--- config.mk ---
export PLATFORM = ihp-sg13g2
export DESIGN_NAME = tx_sched_arb_flat
export DESIGN_NICKNAME = d
export VERILOG_FILES = /design/src/rtl/tx_sched_arb_pkg.sv /design/src/rtl/tx_sched_arb_if.sv /design/src/rtl/tx_sched_arb_arbiter.sv /design/src/rtl/tx_sched_arb.sv /design/src/flat_wrapper.sv
export SDC_FILE = /design/constraint.sdc
export NUM_CORES = 1
export LEC_CHECK = 0
export BUFFER_PORTS_ARGS = -buffer_cell sg13g2_buf_2
export CAP_MARGIN = 10
export CELL_PAD_IN_SITES_DETAIL_PLACEMENT = 0
export CELL_PAD_IN_SITES_GLOBAL_PLACEMENT = 1
export CORE_ASPECT_RATIO = 1.4
export CORE_MARGIN = 18
export CORE_UTILIZATION = 30
export CTS_CLUSTER_SIZE = 5
export DETAILED_ROUTE_END_ITERATION = 10
export PLACE_DENSITY_LB_ADDON = 0.1
export SLEW_MARGIN = 10
export SYNTH_ARGS = -nofsm -noshare
export SYNTH_HDL_FRONTEND = slang
export SYNTH_SLANG_ARGS = --single-unit
--- constraint.sdc ---
create_clock -name clk -period 2.22 [get_ports clk]
set_clock_uncertainty 0.15 [all_clocks]
set_input_delay 0.444 -clock clk [delete_from_list [all_inputs] [get_ports clk]]
set_output_delay 0.444 -clock clk [all_outputs]
set_load 0.02 [all_outputs]
--- src/rtl/tx_sched_arb_pkg.sv ---
// Shared types and constants for the TX scheduler: FSM state, op_id width, frame field layout.
// Latency: n/a (declarations only).
// Backpressure: n/a.
package tx_sched_pkg;

    localparam int OP_ID_W = 8;

    // Frame layout: {ignored upper bits, wr_rd_s, addr, wr_data}
    localparam int FLD_WDAT_LSB = 0;

    typedef enum logic [1:0] {
        IDLE  = 2'd0,
        RD    = 2'd1,
        CAP   = 2'd2,
        ISSUE = 2'd3
    } state_t;

    // LSB of the address field for a given switch-interface width
    function automatic int fld_addr_lsb(input int w);
        return w;
    endfunction

    // Bit position of the write/read select for a given switch-interface width
    function automatic int fld_wr_bit(input int w);
        return 2 * w;
    endfunction

    // Channel index width, never below one bit so a single channel still compiles
    function automatic int idx_width(input int n);
        return (n > 1) ? $clog2(n) : 1;
    endfunction

endpackage

--- src/rtl/tx_sched_arb_if.sv ---
// Bundle of FIFO-side, switch-side and RX-feedback signals around the TX scheduler.
// Latency: n/a (wiring only).
// Backpressure: sw_busy/empty_in gate arbitration; outstanding limit gates grants.
interface tx_sched_arb_if #(
    parameter int NUM_SW_INST = 5,
    parameter int W_WIDTH     = 8,
    parameter int FRAME_WIDTH = 32,
    parameter int MAX_OUT     = 4
);
    import tx_sched_pkg::*;

    localparam int CNT_W = $clog2(MAX_OUT + 1);

    // Environment -> scheduler
    logic                               mode;
    logic [NUM_SW_INST-1:0]             empty_in;
    logic [NUM_SW_INST-1:0]             full_in;
    logic [NUM_SW_INST-1:0]             sw_busy;
    logic [NUM_SW_INST*FRAME_WIDTH-1:0] frame_in;
    logic                               rsp_done;

    // Scheduler -> environment
    logic [NUM_SW_INST-1:0]             fifo_rd_en;
    logic [NUM_SW_INST-1:0]             sel_en;
    logic [W_WIDTH-1:0]                 addr;
    logic [W_WIDTH-1:0]                 wr_data;
    logic                               wr_rd_s;
    logic [OP_ID_W-1:0]                 op_id;
    logic                               issue_valid;
    logic [CNT_W-1:0]                   outstanding;
    logic                               err_underflow;

    // Scheduler side: drives FIFO pops and the switch bus
    modport master (
        input  mode, empty_in, full_in, sw_busy, frame_in, rsp_done,
        output fifo_rd_en, sel_en, addr, wr_data, wr_rd_s, op_id,
               issue_valid, outstanding, err_underflow
    );

    // FIFO / switch / RX side
    modport slave (
        output mode, empty_in, full_in, sw_busy, frame_in, rsp_done,
        input  fifo_rd_en, sel_en, addr, wr_data, wr_rd_s, op_id,
               issue_valid, outstanding, err_underflow
    );

endinterface

--- src/rtl/tx_sched_arb_arbiter.sv ---
// Combinational channel picker: fixed priority (lowest index) or round-robin after a pointer.
// Latency: 0 cycles, pure combinational.
// Backpressure: none; an all-zero candidate vector simply yields no grant.
module sched_rr_arbiter #(
    parameter int N     = 5,
    parameter int IDX_W = 3
) (
    input  logic [N-1:0]     i_cand,
    input  logic             i_mode,
    input  logic [IDX_W-1:0] i_ptr,
    output logic             o_gnt_vld,
    output logic [N-1:0]     o_gnt_oh,
    output logic [IDX_W-1:0] o_gnt_idx
);

    // Pick the winner; loops run from the far end so the first match in search order overwrites last
    always_comb begin
        int w_c;
        w_c       = 0;
        o_gnt_vld = |i_cand;
        o_gnt_idx = '0;
        if (i_mode) begin
            for (int i = N - 1; i >= 0; i--) begin
                if (i_cand[i]) o_gnt_idx = IDX_W'(i);
            end
        end else begin
            // Search order is ptr+1, ptr+2, ... wrapping, ending at ptr itself
            for (int k = N; k >= 1; k--) begin
                w_c = int'(i_ptr) + k;
                if (w_c >= N) w_c = w_c - N;
                if (i_cand[w_c]) o_gnt_idx = IDX_W'(w_c);
            end
        end
        o_gnt_oh = o_gnt_vld ? (N'(1) << o_gnt_idx) : '0;
    end

endmodule

--- src/rtl/tx_sched_arb.sv ---
// TX scheduler: arbitrates FIFOs, pops the winner, captures its frame and issues it to the switch.
// Latency: grant at T, FIFO pop at T+1, frame capture at T+2, issue strobe at T+3; one issue per 4 cycles max.
// Backpressure: no grant while outstanding == MAX_OUT or no eligible channel; a grant always completes.
module tx_sched_arb
    import tx_sched_pkg::*;
#(
    parameter int NUM_SW_INST = 5,
    parameter int W_WIDTH     = 8,
    parameter int FRAME_WIDTH = 32,
    parameter int MAX_OUT     = 4
) (
    input logic           clk,
    input logic           rst,
    tx_sched_arb_if.master bus
);

    localparam int IDX_W    = idx_width(NUM_SW_INST);
    localparam int CNT_W    = $clog2(MAX_OUT + 1);
    localparam int ADDR_LSB = fld_addr_lsb(W_WIDTH);
    localparam int WR_BIT   = fld_wr_bit(W_WIDTH);

    state_t                 r_state;
    state_t                 w_state_nxt;

    logic [IDX_W-1:0]       r_win_idx;
    logic [NUM_SW_INST-1:0] r_win_oh;
    logic [IDX_W-1:0]       r_ptr;

    logic [W_WIDTH-1:0]     r_addr;
    logic [W_WIDTH-1:0]     r_wdat;
    logic                   r_wr;

    logic [OP_ID_W-1:0]     r_op_id;
    logic [CNT_W-1:0]       r_outstanding;
    logic                   r_err;

    logic [NUM_SW_INST-1:0] w_elig;
    logic [NUM_SW_INST-1:0] w_urg;
    logic [NUM_SW_INST-1:0] w_cand;
    logic                   w_gnt_vld;
    logic [NUM_SW_INST-1:0] w_gnt_oh;
    logic [IDX_W-1:0]       w_gnt_idx;
    logic                   w_grant;
    logic                   w_issue;

    logic [W_WIDTH-1:0]     w_frm_addr;
    logic [W_WIDTH-1:0]     w_frm_wdat;
    logic                   w_frm_wr;

    // Full FIFOs that could be served pre-empt everything else
    assign w_elig  = ~bus.empty_in & ~bus.sw_busy;
    assign w_urg   = w_elig & bus.full_in;
    assign w_cand  = (|w_urg) ? w_urg : w_elig;

    sched_rr_arbiter #(
        .N     (NUM_SW_INST),
        .IDX_W (IDX_W)
    ) u_arb (
        .i_cand    (w_cand),
        .i_mode    (bus.mode),
        .i_ptr     (r_ptr),
        .o_gnt_vld (w_gnt_vld),
        .o_gnt_oh  (w_gnt_oh),
        .o_gnt_idx (w_gnt_idx)
    );

    assign w_grant = (r_state == IDLE) && w_gnt_vld && (r_outstanding < CNT_W'(MAX_OUT));
    assign w_issue = (r_state == ISSUE);

    // Select the winner's frame fields out of the flattened FIFO read bus
    always_comb begin
        w_frm_addr = '0;
        w_frm_wdat = '0;
        w_frm_wr   = 1'b0;
        for (int i = 0; i < NUM_SW_INST; i++) begin
            if (r_win_idx == IDX_W'(i)) begin
                w_frm_wdat = bus.frame_in[i*FRAME_WIDTH + FLD_WDAT_LSB +: W_WIDTH];
                w_frm_addr = bus.frame_in[i*FRAME_WIDTH + ADDR_LSB +: W_WIDTH];
                w_frm_wr   = bus.frame_in[i*FRAME_WIDTH + WR_BIT];
            end
        end
    end

    // FSM state register
    always_ff @(posedge clk) begin
        if (rst) r_state <= IDLE;
        else     r_state <= w_state_nxt;
    end

    // FSM next state: once granted, the transaction runs to ISSUE regardless of inputs
    always_comb begin
        w_state_nxt = r_state;
        case (r_state)
            IDLE:    if (w_grant) w_state_nxt = RD;
            RD:      w_state_nxt = CAP;
            CAP:     w_state_nxt = ISSUE;
            ISSUE:   w_state_nxt = IDLE;
            default: w_state_nxt = IDLE;
        endcase
    end

    // FSM outputs: FIFO pop only in RD, switch bus only in ISSUE, zero elsewhere
    always_comb begin
        bus.fifo_rd_en  = '0;
        bus.sel_en      = '0;
        bus.addr        = '0;
        bus.wr_data     = '0;
        bus.wr_rd_s     = 1'b0;
        bus.op_id       = '0;
        bus.issue_valid = 1'b0;
        case (r_state)
            RD: bus.fifo_rd_en = r_win_oh;
            ISSUE: begin
                bus.sel_en      = r_win_oh;
                bus.addr        = r_addr;
                bus.wr_data     = r_wdat;
                bus.wr_rd_s     = r_wr;
                bus.op_id       = r_op_id;
                bus.issue_valid = 1'b1;
            end
            default: ;
        endcase
    end

    assign bus.outstanding   = r_outstanding;
    assign bus.err_underflow = r_err;

    // Winner latch, round-robin pointer and frame capture (FIFO data valid the cycle after the pop)
    always_ff @(posedge clk) begin
        if (rst) begin
            r_win_idx <= '0;
            r_win_oh  <= '0;
            r_ptr     <= IDX_W'(NUM_SW_INST - 1);
            r_addr    <= '0;
            r_wdat    <= '0;
            r_wr      <= 1'b0;
        end else begin
            if (w_grant) begin
                r_win_idx <= w_gnt_idx;
                r_win_oh  <= w_gnt_oh;
                r_ptr     <= w_gnt_idx;
            end
            if (r_state == CAP) begin
                r_addr <= w_frm_addr;
                r_wdat <= w_frm_wdat;
                r_wr   <= w_frm_wr;
            end
        end
    end

    // op_id tag, outstanding count and sticky underflow flag
    always_ff @(posedge clk) begin
        if (rst) begin
            r_op_id       <= '0;
            r_outstanding <= '0;
            r_err         <= 1'b0;
        end else begin
            if (w_issue) r_op_id <= r_op_id + OP_ID_W'(1);
            // A response landing on the issue cycle cancels the increment
            if (w_issue && !bus.rsp_done) begin
                r_outstanding <= r_outstanding + CNT_W'(1);
            end else if (!w_issue && bus.rsp_done) begin
                if (r_outstanding != '0) r_outstanding <= r_outstanding - CNT_W'(1);
                else                     r_err         <= 1'b1;
            end
        end
    end

endmodule
--- src/flat_wrapper.sv ---
// flat-port wrapper written by rule: the top's interface ports become plain ports
module tx_sched_arb_flat import tx_sched_pkg::*;
#(
    parameter int NUM_SW_INST = 5,
    parameter int W_WIDTH     = 8,
    parameter int FRAME_WIDTH = 32,
    parameter int MAX_OUT     = 4
)
  (clk, rst, bus_mode, bus_empty_in, bus_full_in, bus_sw_busy, bus_frame_in, bus_rsp_done, bus_fifo_rd_en, bus_sel_en, bus_addr, bus_wr_data, bus_wr_rd_s, bus_op_id, bus_issue_valid, bus_outstanding, bus_err_underflow);
  tx_sched_arb_if #(.NUM_SW_INST(NUM_SW_INST), .W_WIDTH(W_WIDTH), .FRAME_WIDTH(FRAME_WIDTH), .MAX_OUT(MAX_OUT)) bus_i ();
  input logic clk;
  input logic rst;
  input wire logic [$bits(bus_i.mode)-1:0] bus_mode;
  input wire logic [$bits(bus_i.empty_in)-1:0] bus_empty_in;
  input wire logic [$bits(bus_i.full_in)-1:0] bus_full_in;
  input wire logic [$bits(bus_i.sw_busy)-1:0] bus_sw_busy;
  input wire logic [$bits(bus_i.frame_in)-1:0] bus_frame_in;
  input wire logic [$bits(bus_i.rsp_done)-1:0] bus_rsp_done;
  output wire logic [$bits(bus_i.fifo_rd_en)-1:0] bus_fifo_rd_en;
  output wire logic [$bits(bus_i.sel_en)-1:0] bus_sel_en;
  output wire logic [$bits(bus_i.addr)-1:0] bus_addr;
  output wire logic [$bits(bus_i.wr_data)-1:0] bus_wr_data;
  output wire logic [$bits(bus_i.wr_rd_s)-1:0] bus_wr_rd_s;
  output wire logic [$bits(bus_i.op_id)-1:0] bus_op_id;
  output wire logic [$bits(bus_i.issue_valid)-1:0] bus_issue_valid;
  output wire logic [$bits(bus_i.outstanding)-1:0] bus_outstanding;
  output wire logic [$bits(bus_i.err_underflow)-1:0] bus_err_underflow;
  assign bus_i.mode = bus_mode;
  assign bus_i.empty_in = bus_empty_in;
  assign bus_i.full_in = bus_full_in;
  assign bus_i.sw_busy = bus_sw_busy;
  assign bus_i.frame_in = bus_frame_in;
  assign bus_i.rsp_done = bus_rsp_done;
  assign bus_fifo_rd_en = bus_i.fifo_rd_en;
  assign bus_sel_en = bus_i.sel_en;
  assign bus_addr = bus_i.addr;
  assign bus_wr_data = bus_i.wr_data;
  assign bus_wr_rd_s = bus_i.wr_rd_s;
  assign bus_op_id = bus_i.op_id;
  assign bus_issue_valid = bus_i.issue_valid;
  assign bus_outstanding = bus_i.outstanding;
  assign bus_err_underflow = bus_i.err_underflow;
  tx_sched_arb #(.NUM_SW_INST(NUM_SW_INST), .W_WIDTH(W_WIDTH), .FRAME_WIDTH(FRAME_WIDTH), .MAX_OUT(MAX_OUT)) u_core (.clk(clk), .rst(rst), .bus(bus_i));
endmodule
== Word level (Yosys, flattened, before mapping) ==
Index checks and enable logic that the tools add are counted.

* Add/sub/neg operators: 13
* Magnitude comparators: 11
* Equal/unequal tests: 8
* Shift-type cells: 1
* Mux-type cells: 65
* Bitwise logic cells: 6
* Reduce and logical (&&, ||, !) cells: 15

{| class="wikitable"
|+ Operators with widths
! cell !! count
|-
| $mux W32 || 10
|-
| $lt A32 B5 Y1 const B || 5
|-
| $mux W8 || 13
|-
| $mux W3 || 14
|-
| $sub A4 B3 Y5 const B || 5
|-
| $ge A4 B3 Y1 const B || 5
|-
| $mux W5 || 4
|-
| $mux W1 || 17
|-
| $bmux W1 S3 || 5
|-
| $and A5 B5 Y5 || 2
|-
| $not A5 Y5 || 2
|-
| $reduce_or A5 Y1 || 2
|-
| $add A3 B2 Y4 const B || 2
|-
| $add A3 B3 Y4 const B || 2
|-
| $add A8 B1 Y8 const B || 1
|-
| $pmux W2 S4 || 1
|-
| $eq A3 B2 Y1 const B || 2
|-
| $shl A1 B3 Y5 const A || 1
|-
| $add A3 B1 Y4 const B || 1
|-
| $eq A2 B2 Y1 const B || 2
|-
| $logic_and A1 B1 Y1 || 4
|-
| $reduce_bool A2 Y1 || 2
|-
| $add A3 B1 Y3 const B || 1
|-
| $eq A3 B1 Y1 const B || 1
|-
| 13 further kinds || 15
|}

* Bits in registers: 42
* Logic and storage cells: 129

== Longest topological paths before layout ==
Gate-level depths: netlist (run 1).

* Depth after elaboration: 16
* Gate-level depth with buffers: 13

== By module ==
From an unflattened synthesis (run 1), not the netlist that was laid out.

* Cell total of the unflattened synthesis: 452
* Area total of the unflattened synthesis: 6,235.6 µm²

{| class="wikitable"
|+ By module, submodules not included
! module !! times used !! cells each !! area an instance (µm²) !! sequential area each (µm²)
|-
| tx_sched_arb || 1 || 330 || 5,022.0 || 1,959.6
|-
| sched_rr_arbiter || 1 || 122 || 1,213.6 || 0.0
|}

== Worst setup path before layout (run 1) ==
OpenSTA, ideal clock, no wires.

* Path kind: input to register
* Start: in bus_empty_in[3]
* End: reg u_core.r_win_oh[0]
* Setup time: 0.126 ns
* Arrival: 1.864 ns
* Required time: 1.944 ns
* Slack: 0.079 ns
* Stages: 12
* Buffers on the path: 2
* Cells stage by stage: nor2_2 a22oi_1 buf_4 a21o_1 buf_4 a221oi_1 nor3_1 or4_1 o21ai_1 nand2b_1 or4_1 a21oi_1

* Longest elaborated chain between the ends: 16
* Elaborated cells between the ends (all ways): 36
* Those cells by class: shift (1); mux (28); bitwise (3); reduce/logical (4)

{| class="wikitable"
|+ Ends and longest elaborated chain
! what !! line !! source
|-
| start: declaration || flat_wrapper.sv:14 || <nowiki>input wire logic [$bits(bus_i.empty_in)-1:0] bus_empty_in;</nowiki>
|-
| $not A5 Y5 * || tx_sched_arb.sv:51 || <nowiki>assign w_elig = ~bus.empty_in & ~bus.sw_busy;</nowiki>
|-
| $and A5 B5 Y5 * || tx_sched_arb.sv:51 ||
|-
| $and A5 B5 Y5 || tx_sched_arb.sv:52 || <nowiki>assign w_urg = w_elig & bus.full_in;</nowiki>
|-
| $reduce_or A5 Y1 || tx_sched_arb.sv:53 || <nowiki>assign w_cand = (|w_urg) ? w_urg : w_elig;</nowiki>
|-
| $mux W5 * || tx_sched_arb.sv:53 ||
|-
| $bmux W1 S3 || tx_sched_arb_arbiter.sv:31 || <nowiki>if (i_cand[w_c]) o_gnt_idx = IDX_W'(w_c);</nowiki>
|-
| $mux W1 (implied by the code) (2 in series) || tx_sched_arb_arbiter.sv:31 ||
|-
| $mux W3 (5 in series) || tx_sched_arb_arbiter.sv:31 ||
|-
| $mux W3 || tx_sched_arb_arbiter.sv:22 || <nowiki>if (i_mode) begin</nowiki>
|-
| $shl A1 B3 Y5 || tx_sched_arb_arbiter.sv:34 || <nowiki>o_gnt_oh = o_gnt_vld ? (N'(1) << o_gnt_idx) : '0;</nowiki>
|-
| $mux W5 || tx_sched_arb_arbiter.sv:34 ||
|-
| end signal: assignment || tx_sched_arb.sv:140 || <nowiki>r_win_oh <= w_gnt_oh;</nowiki>
|-
| end: declaration || tx_sched_arb.sv:26 || <nowiki>logic [NUM_SW_INST-1:0] r_win_oh;</nowiki>
|}

Every way passes the cells marked *; elsewhere a longest branch is shown, timed or not. The select of a mux whose other input is x is not followed.
A chain may end at the register's enable or synchronous reset.

== Worst setup path after layout (run 1) ==
* Start: in bus_empty_in[0]
* End: reg u_core.r_win_oh[3]

Same word-level chain as after synthesis.

==> metrics.yaml, run 1 <==
num_antenna_cells: 0
synthSimpleGateAreaFrac_pct: 31.0
synth_seq_cells: 39
first_global_vias: 3707
die_y_um: 201
hold_path.class: "reg -> reg"
path_max_fanout: 5
synth_comb_area_leader: "simple AND/OR/NAND/NOR gates"
syn_to_final_growth_pct: 36.9
cap_violations: 0
setup_violations: 0
syn_inst: 421
dr.pass1.iters: 4
fill_cells: 1249
h-tree-depth: 3
vias_per_cell: 5.56
p_leak_nw: 724
postRouteAntennaNets: 0
holdPathEnd: "u_core.r_win_oh[1]$_SDFFE_PP0P_"
total_power_w: 0.00213
grt_pass1_wl_mm: 25.1
r2r-end: "u_core.r_win_oh[0]$_SDFFE_PP0P_"
intPower_w: 0.00162
clk_pin_slew_ps: 30
path_class: "in -> reg"
p_sw_w: 0.000509
synth-compound-area-share_pct: 18.4
drv_slew: 0
max_slew.worst_pin.slew_ps: 295
port-buffer-count: 143
n_tap_cell: 0
period_needed_ps: 2120
drv_fanout: 0
synth-xor-area-share_pct: 1.99
fin_hold_ws_ps: 156
ys_seq_area_share_pct: 32.7
clock_latency_ps: 170
gp_congestion: 0.511
drive_gt1_share_pct: 26.1
power_frac_comb_pct: 27.8
muxShareOfSynthArea_pct: 10.0
ys_warn_count: 1
drc_errors: 0
initial_core_util_pct: 30.6
switching_share_pct: 23.9
ys_types: 31
power.sequential.fraction_pct: 49.5
max_freq_mhz: 472
clock_sinks: 39
core_area_um2: 19100
min-delay-start: "u_core.r_win_oh[1]$_SDFFE_PP0P_"
avgSynthCellArea_um2: 13.9
cts_tree: "done"
outcome: "finished, final reports clean"
vias: 3661
postRouteWirelength_mm: 16.7
critPathRequiredTime_ps: 2110
cts_buffers: 9
first_iter_violations: 183
die_w_um: 154
fin_crit_sh_pct: 95.4
grt_usage_pct: 7.29
power_per_cell_area_nw_per_um2: 266
fin_nets: 838
r2r_start: "u_core.r_ptr[0]$_SDFFE_PP0P_"
holdPathStages: 2
antenna_found_initial: 0
hold_viol: 0
pre_cts_ws_ps: -120
overflow: 0
cp-end-kind: "flip-flop"
slew_headroom_pct: 88.2
worst_ep_arrival_time_ps: 2010
ios: 219
rsz0062_at_grt: "no"
peakVddDrop_uv: 4900
cts_buffer_depth: 2
p_clk_share_pct: 22.7
postCtsHoldBufs: 0
dieArea_um2: 31000
fp-row-count: 43
root_buffer: "buf_8"
routedWlPerCell_um: 25.3
reg2reg_depth: 12
cp-start-kind: "input pin"
fin_ws_ps: 102
syn_area_um2: 5850
dpl.hpwl_mm: 14.3
ff2ff_setup_slack_ps: 140
grt_max_degree: 9
-- worst max-delay path by stage --
| stage | from | end | slack [ps] |
|---|---|---|---|
| floorplan | bus_empty_in[3] | u_core.r_win_oh[0]$_SDFFE_PP0P_ | 80 |
| global placement | bus_empty_in[2] | u_core.r_win_oh[3]$_SDFFE_PP0P_ | -80 |
| detailed placement | bus_empty_in[2] | u_core.r_win_oh[3]$_SDFFE_PP0P_ | -120 |
| CTS | bus_empty_in[2] | u_core.r_win_oh[3]$_SDFFE_PP0P_ | 70 |
| global route | bus_empty_in[4] | u_core.r_win_oh[0]$_SDFFE_PP0P_ | 4 |
| finish | bus_empty_in[0] | u_core.r_win_oh[3]$_SDFFE_PP0P_ | 100 |
-- Yosys cell counts, drive strengths merged --
cell type	count	share of area (%)
and2	49	7.6
nor2	49	6.4
buf	39	5.1
dfrbpq	39	33
nand2	35	4.3
o21ai	35	5.4
a21oi	29	4.6
a22oi	23	4.3
nor3	18	2.9
mux4	13	8.5
a21o	10	2.2
nand3	9	1.4
a221oi	8	2.0
nand2b	8	1.2
inv	7	0.65
nand4	7	1.3
nand3b	6	1.3
nor2b	6	0.93
mux2	5	1.6
nor4	5	0.93
xnor2	5	1.2
and4	4	0.99
or3	4	0.87
xor2	3	0.74
or2	2	0.31
or4	2	0.50
tiehi	1	0.12
-- layout by cell type (no fill, tap or decap), drive strengths merged --
cell and count:
and2 49, nor2 49, nand3 9, inv 8, a21o 10, nand4 7, or4 2, tiehi 39
and4 4, a21oi 29, mux2 5, buf 237, xor2 3, or2 2, nand3b 6, nor2b 6
nand2b 8, nor3 18, xnor2 5, o21ai 35, mux4 13, nand2 35, nor4 5, or3 4
dfrbpq 39, a221oi 8, a22oi 23
-- worst max-delay path, stage by stage --
cell and delay [ps]:
buf_2 60, nor2_2 110, a22oi_1 160, buf_1 100, a21o_1 140, nand4_1 100
nand4_1 100, buf_2 110, buf_1 70, nor4_1 140, o21ai_1 110, nand2b_1 90
buf_1 80, nand3_1 100, a21oi_1 100
-- cell type report --
type	count	area (µm²)	area share, %
tie	39	283	3.53
clock buffer	9	212	2.65
timing repair buffer	228	1960	24.5
inverter	7	38.1	0.476
multi-input combinational	335	3600	45.0
clock inverter	1	5.44	0.0680
sequential	39	1910	23.9
-- cells by family after synthesis --
kind of cell / after synthesis
AO/OA/AOI/OAI: 105
other: 1
XOR/XNOR: 8
multiplexers: 18
buffers and inverters: 46
AND/OR/NAND/NOR: 204
flip-flops: 39
-- power groups by stage --
stage | Sequential (W) | Clock, W | Combinational [W]
5_1_grt | 0.00106 | 0.000531 | 0.000651
6_report | 0.00106 | 0.000484 | 0.000593
3_5_place_dp | 0.00106 | 0 | 0.000587
2_1_floorplan | 0.00105 | 0 | 0.000392
3_3_place_gp | 0.00106 | 0 | 0.000584
4_1_cts | 0.00106 | 0.000500 | 0.000589
-- what timing repair did --
action / in CTS / in global routing
resized for setup: 0 / 2
setup endpoints to repair: 0 / 5
setup buffers: 0 / 2
-- flip-flops by register name, indices dropped and copies added, names as in the netlist --
name / cells
u_core.r_addr: 8
u_core.r_op_id: 8
u_core.r_wdat: 8
u_core.r_win_oh: 5
u_core.bus.outstanding: 3
u_core.r_ptr: 3
u_core.r_state: 2
u_core.bus.err_underflow: 1
u_core.r_wr: 1
-- per-stage QoR --
step | cells | utilization, % | cell area [µm²] | TNS (ps)
global route | 658 | 41.9 | 8010 | 0
floorplan | 459 | - | 6130 | 0
detailed placement | 646 | 40.7 | 7770 | -352
CTS | 656 | 41.8 | 7990 | 0
global placement | 646 | 40.7 | 7770 | -274
finish | 658 | 41.9 | 8010 | 0
-- layer usage --
metal   global-route usage, %  up-vias  wire (µm)
Metal1                      -     1973          -
Metal3                   10.0       42       6370
Metal5                      0        -          0
Metal2                   20.5     1646      10100
Metal4                      0        0        170
Power figures use the tool's default switching activity.
==> inputs of run 2 (changes only) <==
- CTS_BUF_LIST: unset -> sg13g2_buf_8 sg13g2_buf_16
- RECOVER_POWER: unset -> 50
==> run 2 against run 1 <==
Net effect: maximum frequency decreased by 0.49%; power about the same; count of clock-buffer cells in the layout unchanged; register-to-register slack about the same; design area decreased by 0.48%; global-route usage unchanged.
==> metrics.yaml, run 2 (synthesis results as in run 1) <==
hold_viol: 0
drv_fanout: 0
largestRegisters: "u_core.r_addr x8, u_core.r_op_id x8, u_core.r_wdat x8"
dpl.hpwl_mm: 14.3
max_freq_mhz: 470
port-buffer-count: 143
drv_slew: 0
r2r_start: "u_core.r_ptr[0]$_SDFFE_PP0P_"
vias: 3638
ios: 219
rsz0062_at_grt: "no"
max_stage_delay_ps: 160
cp-start-kind: "input pin"
path_max_fanout: 5
min-delay-start: "u_core.r_win_oh[1]$_SDFFE_PP0P_"
fin_ws_ps: 91.2
path_cells: "buf_2, nor2_2, a22oi_1, buf_1, a21o_1, nand4_1, nand4_1, buf_2, buf_1, nor4_1, o21ai_1, nand2b_1, buf_1, nand3_1, a21oi_1"
cap_violations: 0
cts_buffer_depth: 2
vias_per_cell: 5.53
initial_core_util_pct: 30.6
fill_cells: 1264
die_w_um: 154
layout.cells.most_common_list: "130 x buf_2, 95 x buf_1, 49 x and2_1"
core_area_um2: 19100
fin_hold_ws_ps: 155
crit_top_cell: "buf_1"
pre_cts_ws_ps: -120
cp-end-kind: "flip-flop"
path_class: "in -> reg"
dieArea_um2: 31000
groute.layer.metal4.usage_pct: 0
slew_headroom_pct: 88.2
use_metal3_pct: 10.0
clock_sinks: 39
drive_gt1_share_pct: 22.9
hold_path.class: "reg -> reg"
clk_pin_slew_ps: 30
final_util_pct: 41.7
grt_usage_pct: 7.29
fin_crit_sh_pct: 95.9
r2r-end: "u_core.r_win_oh[0]$_SDFFE_PP0P_"
num_antenna_cells: 0
critical_path_buf_inv_count: 5
cts_tree: "done"
drc_errors: 0
h-tree-depth: 3
max_slew.worst_pin.slew_ps: 295
postRouteWirelength_mm: 16.6
critPathRequiredTime_ps: 2110
cpLargestDelayFamily: "simple AND/OR/NAND/NOR gates"
n_tap_cell: 0
worst_ep_arrival_time_ps: 2020
setup_violations: 0
cts_buffers: 9
root_buffer: "buf_8"
overflow: 0
clock_latency_ps: 170
period_needed_ps: 2130
first_global_vias: 3707
final_common_cell: "buf_2"
routedWlPerCell_um: 25.3
fin_nets: 838
ff2ff_setup_slack_ps: 140
holdPathStages: 2
fp-row-count: 43
die_y_um: 201
antenna_found_initial: 0
grt_pass1_wl_mm: 25.1
use_metal2_pct: 20.5
outcome: "finished, final reports clean"
first_iter_violations: 165
reg2reg_depth: 12
holdPathEnd: "u_core.r_win_oh[1]$_SDFFE_PP0P_"
grt_max_degree: 9
cp_slowest_cell: "a22oi_1"
gp_congestion: 0.511
syn_to_final_growth_pct: 36.3
power_per_cell_area_nw_per_um2: 267
postRouteAntennaNets: 0
dr.pass1.iters: 4
p_leak_nw: 723
peakVddDrop_uv: 4900
grt.busiest_layer: "Metal2"
run 2: changes by cell type in the layout (fill, tap and decap cells not counted):
cell   previous run  this run
buf_2           151       130
buf_1            74        95
run 2: cell type report:
class	instances	area [µm²]	share of cell area (%)
inverter	7	38.1	0.478
clock inverter	1	5.44	0.0683
sequential	39	1910	24.0
timing repair buffer	228	1920	24.1
multi-input combinational	335	3600	45.2
clock buffer	9	212	2.66
tie	39	283	3.55
run 2: timing repair:
item	4_1_cts	5_1_grt
endpoints found under the setup margin	0	5
resized for setup	0	2
hold buffers	0	0
setup buffers	0	2
run 2: how the worst max path moves through the flow:
stage | from | slack (ps) | endpoint | cells after the start
floorplan | bus_empty_in[3] | 80 | u_core.r_win_oh[0]$_SDFFE_PP0P_ | 12
global placement | bus_empty_in[2] | -80 | u_core.r_win_oh[3]$_SDFFE_PP0P_ | 14
detailed placement | bus_empty_in[2] | -120 | u_core.r_win_oh[3]$_SDFFE_PP0P_ | 14
CTS | bus_empty_in[2] | 70 | u_core.r_win_oh[3]$_SDFFE_PP0P_ | 14
global route | bus_empty_in[4] | 4 | u_core.r_win_oh[0]$_SDFFE_PP0P_ | 13
finish | bus_empty_in[0] | 90 | u_core.r_win_oh[3]$_SDFFE_PP0P_ | 15
run 2: stage by stage:
stage                     power (W)  cells  cell area, µm²  TNS (ps)
after floorplan             0.00144    459            6130         0
after global placement      0.00165    646            7770      -274
after detailed placement    0.00165    646            7770      -352
after CTS                   0.00215    656            7990         0
after global routing        0.00224    658            7970         0
final                       0.00213    658            7970         0
run 2: report_power, final:
group          switching [W]  internal, W
clock               0.000185     0.000298
sequential         0.0000303      0.00103
combinational       0.000293     0.000298
run 2: tightest hold or removal path, stage by stage, from the launching register on:
cell	delay, ps
dfrbpq_1	180
nand2_1	40
a21oi_1	50
run 2: routing by layer:
layer	wire [µm]	part of all wire [%]
Metal3	6340	38
Metal5	0	0
Metal2	10100	61
Metal4	199	1.2
==> inputs of run 3 (changes only) <==
--- a/config.mk
+++ b/config.mk
@@ -23 +23,2 @@
 export SYNTH_SLANG_ARGS = --single-unit
+export TNS_END_PERCENT = 1
==> constraint.sdc (replaced) <==
create_clock -name clk -period 2.22 [get_ports clk]
set_clock_uncertainty 0.15 [all_clocks]
set_input_delay 0.666 -clock clk [delete_from_list [all_inputs] [get_ports clk]]
set_output_delay 0.666 -clock clk [all_outputs]
set_load 0.02 [all_outputs]
==> run 3 against run 2 <==
Net effect: the flow now finishes with violations (negative setup slack); critical endpoint is now u_core.r_win_oh[2]$_SDFFE_PP0P_; maximum frequency decreased by 5.2%; die area unchanged; highest routed layer is now Metal5; register-to-register slack improved by 40 ps; first-iteration DRC count increased by 50%; sequential share of layout area decreased by 0.74 points; worst setup slack got worse by 120 ps; count of clock-buffer cells in the layout unchanged; largest cell class unchanged; clock power about the same; sequential power about the same.
==> metrics.yaml, run 3 (synthesis results as in run 1) <==
antenna_found_initial: 0
postRouteAntennaNets: 0
die_w_um: 154
cts_buffer_depth: 2
cp-end-kind: "flip-flop"
max_slew.worst_pin.slew_ps: 360
cts_tree: "done"
path_cells: "buf_2, nor2_2, buf_8, a22oi_1, a21o_2, mux2_1, a22oi_1, nand4_1, a21oi_2, o21ai_1, buf_2, buf_1, or3_1, a21oi_2"
r2r_start: "u_core.r_ptr[0]$_SDFFE_PP0P_"
regArea_um2: 1910
setup_violations: 2
drc_errors: 0
multi_input_area_um2: 3670
grt_max_degree: 9
dpl.hpwl_mm: 14.6
fin_crit_sh_pct: 101
port-buffer-count: 143
fill_cells: 1296
max_stage_delay_ps: 200
first_iter_violations: 247
clk_pin_slew_ps: 30
critPathRequiredTime_ps: 2120
r2r-end: "u_core.r_ptr[0]$_SDFFE_PP0P_"
drive_gt1_share_pct: 25.7
grt_pass1_wl_mm: 26.0
power_per_cell_area_nw_per_um2: 262
drv_slew: 0
fin_nets: 845
num_antenna_cells: 0
fin_ws_ps: -25.3
pre_cts_ws_ps: -275
hold_viol: 0
largestRegisters: "u_core.r_addr x8, u_core.r_op_id x8, u_core.r_wdat x8"
root_buffer: "buf_8"
rsz0062_at_grt: "yes"
dr.pass1.iters: 4
syn_to_final_growth_pct: 40.6
ios: 219
cp-start-kind: "input pin"
ff2ff_setup_slack_ps: 180
h-tree-depth: 3
holdPathEnd: "u_core.bus.err_underflow$_SDFFE_PP0P_"
cts_buffers: 9
min-delay-start: "u_core.bus.err_underflow$_SDFFE_PP0P_"
vias: 3715
layout.cells.most_common_list: "135 x buf_2, 93 x buf_1, 49 x and2_1"
dieArea_um2: 31000
cap_violations: 0
peakVddDrop_uv: 6850
violations: "negative setup slack"
routedWlPerCell_um: 25.8
final_common_cell: "buf_2"
p_leak_nw: 705
fp-row-count: 43
core_area_um2: 19100
reg2reg_depth: 13
initial_core_util_pct: 30.6
path_max_fanout: 6
grt_usage_pct: 7.56
cp_slowest_cell: "a21o_2"
n_tap_cell: 0
clock_sinks: 39
vias_per_cell: 5.59
finalSetupTns_ps: -44.2
hold_path.class: "reg -> reg"
postCtsHoldBufs: 0
die_y_um: 201
holdPathStages: 2
postRouteWirelength_mm: 17.2
first_global_vias: 3751
path_class: "in -> reg"
overflow: 0
max_freq_mhz: 445
drv_fanout: 0
outcome: "finished, violations left"
gp_congestion: 0.544
clock_latency_ps: 170
worst_ep_arrival_time_ps: 2150
period_needed_ps: 2250
slew_headroom_pct: 85.7
==> run 3: cell count changes in the layout (fill, tap and decap cells not counted), moves of 2 or more <==
cell / change
nor4_1: -2
buf_16: +2
nor4_2: +2
buf_2: +5
buf_8: +4
nor3_2: +3
a21oi_1: -3
nor3_1: -3
buf_1: -2
buf_4: -2
a21o_2: +2
a21oi_2: +3
a21o_1: -2
==> run 3: per-layer routing <==
metal	wire length, µm	up-vias	share of wire (%)	GRT usage (%)
Metal3	6470	90	38	9.81
Metal2	10300	1630	60	22.0
Metal4	410	2	2.4	0.121
Metal1	-	1993	-	-
Metal5	7	-	0.041	0
==> run 3: area by class of cell <==
class	count	area share, %
inverters	7	0.463
clock inverters	1	0.0662
repair buffers	235	25.6
flip-flops and latches	39	23.2
tie cells	39	3.44
clock buffers	9	2.58
multi-input cells	335	44.6
==> run 3: metrics by stage <==
step / utilization (%) / hold WS (ps) / cells / total power [W] / area, µm²
finish: 43.0 / 151 / 665 / 0.00216 / 8230
global route: 43.0 / 177 / 665 / 0.00227 / 8230
CTS: 42.5 / 153 / 663 / 0.00216 / 8120
detailed placement: 40.7 / 144 / 650 / 0.00165 / 7790
global placement: 40.7 / 139 / 650 / 0.00165 / 7790
floorplan: - / 131 / 459 / 0.00144 / 6130
==> run 3: repair_timing <==
action | CTS | global route
pin swaps | 13 | 15
endpoints found under the setup margin | 6 | 8
resized for setup | 10 | 14
setup buffers | 3 | 2
==> run 3: power by group <==
| group | total [W] | internal (W) | switching (W) |
|---|---|---|---|
| combinational | 0.000621 | 0.000312 | 0.000309 |
| sequential | 0.00105 | 0.00103 | 0.0000293 |
| clock | 0.000484 | 0.000298 | 0.000185 |
| total | 0.00216 | 0.00164 | 0.000523 |
==> run 3: worst max path at each step <==
stage                                            to  slack, ps  depth (start not counted)             from
finish              u_core.r_win_oh[2]$_SDFFE_PP0P_        -30                         14  bus_empty_in[4]
global route        u_core.r_win_oh[3]$_SDFFE_PP0P_       -120                         14   bus_sw_busy[3]
floorplan           u_core.r_win_oh[0]$_SDFFE_PP0P_       -120                         12   bus_sw_busy[3]
detailed placement  u_core.r_win_oh[0]$_SDFFE_PP0P_       -280                         12  bus_empty_in[1]
CTS                    u_core.r_ptr[0]$_SDFFE_PP0P_        -40                         13   bus_sw_busy[0]
global placement    u_core.r_win_oh[0]$_SDFFE_PP0P_       -260                         12  bus_empty_in[1]
==> run 3: worst max-delay path: cells and delay by family <==
kind | cells | cell delay [ps]
AO/OA/AOI/OAI | 6 | 640
AND/OR/NAND/NOR | 3 | 400
buffers and inverters | 4 | 310
multiplexers | 1 | 130
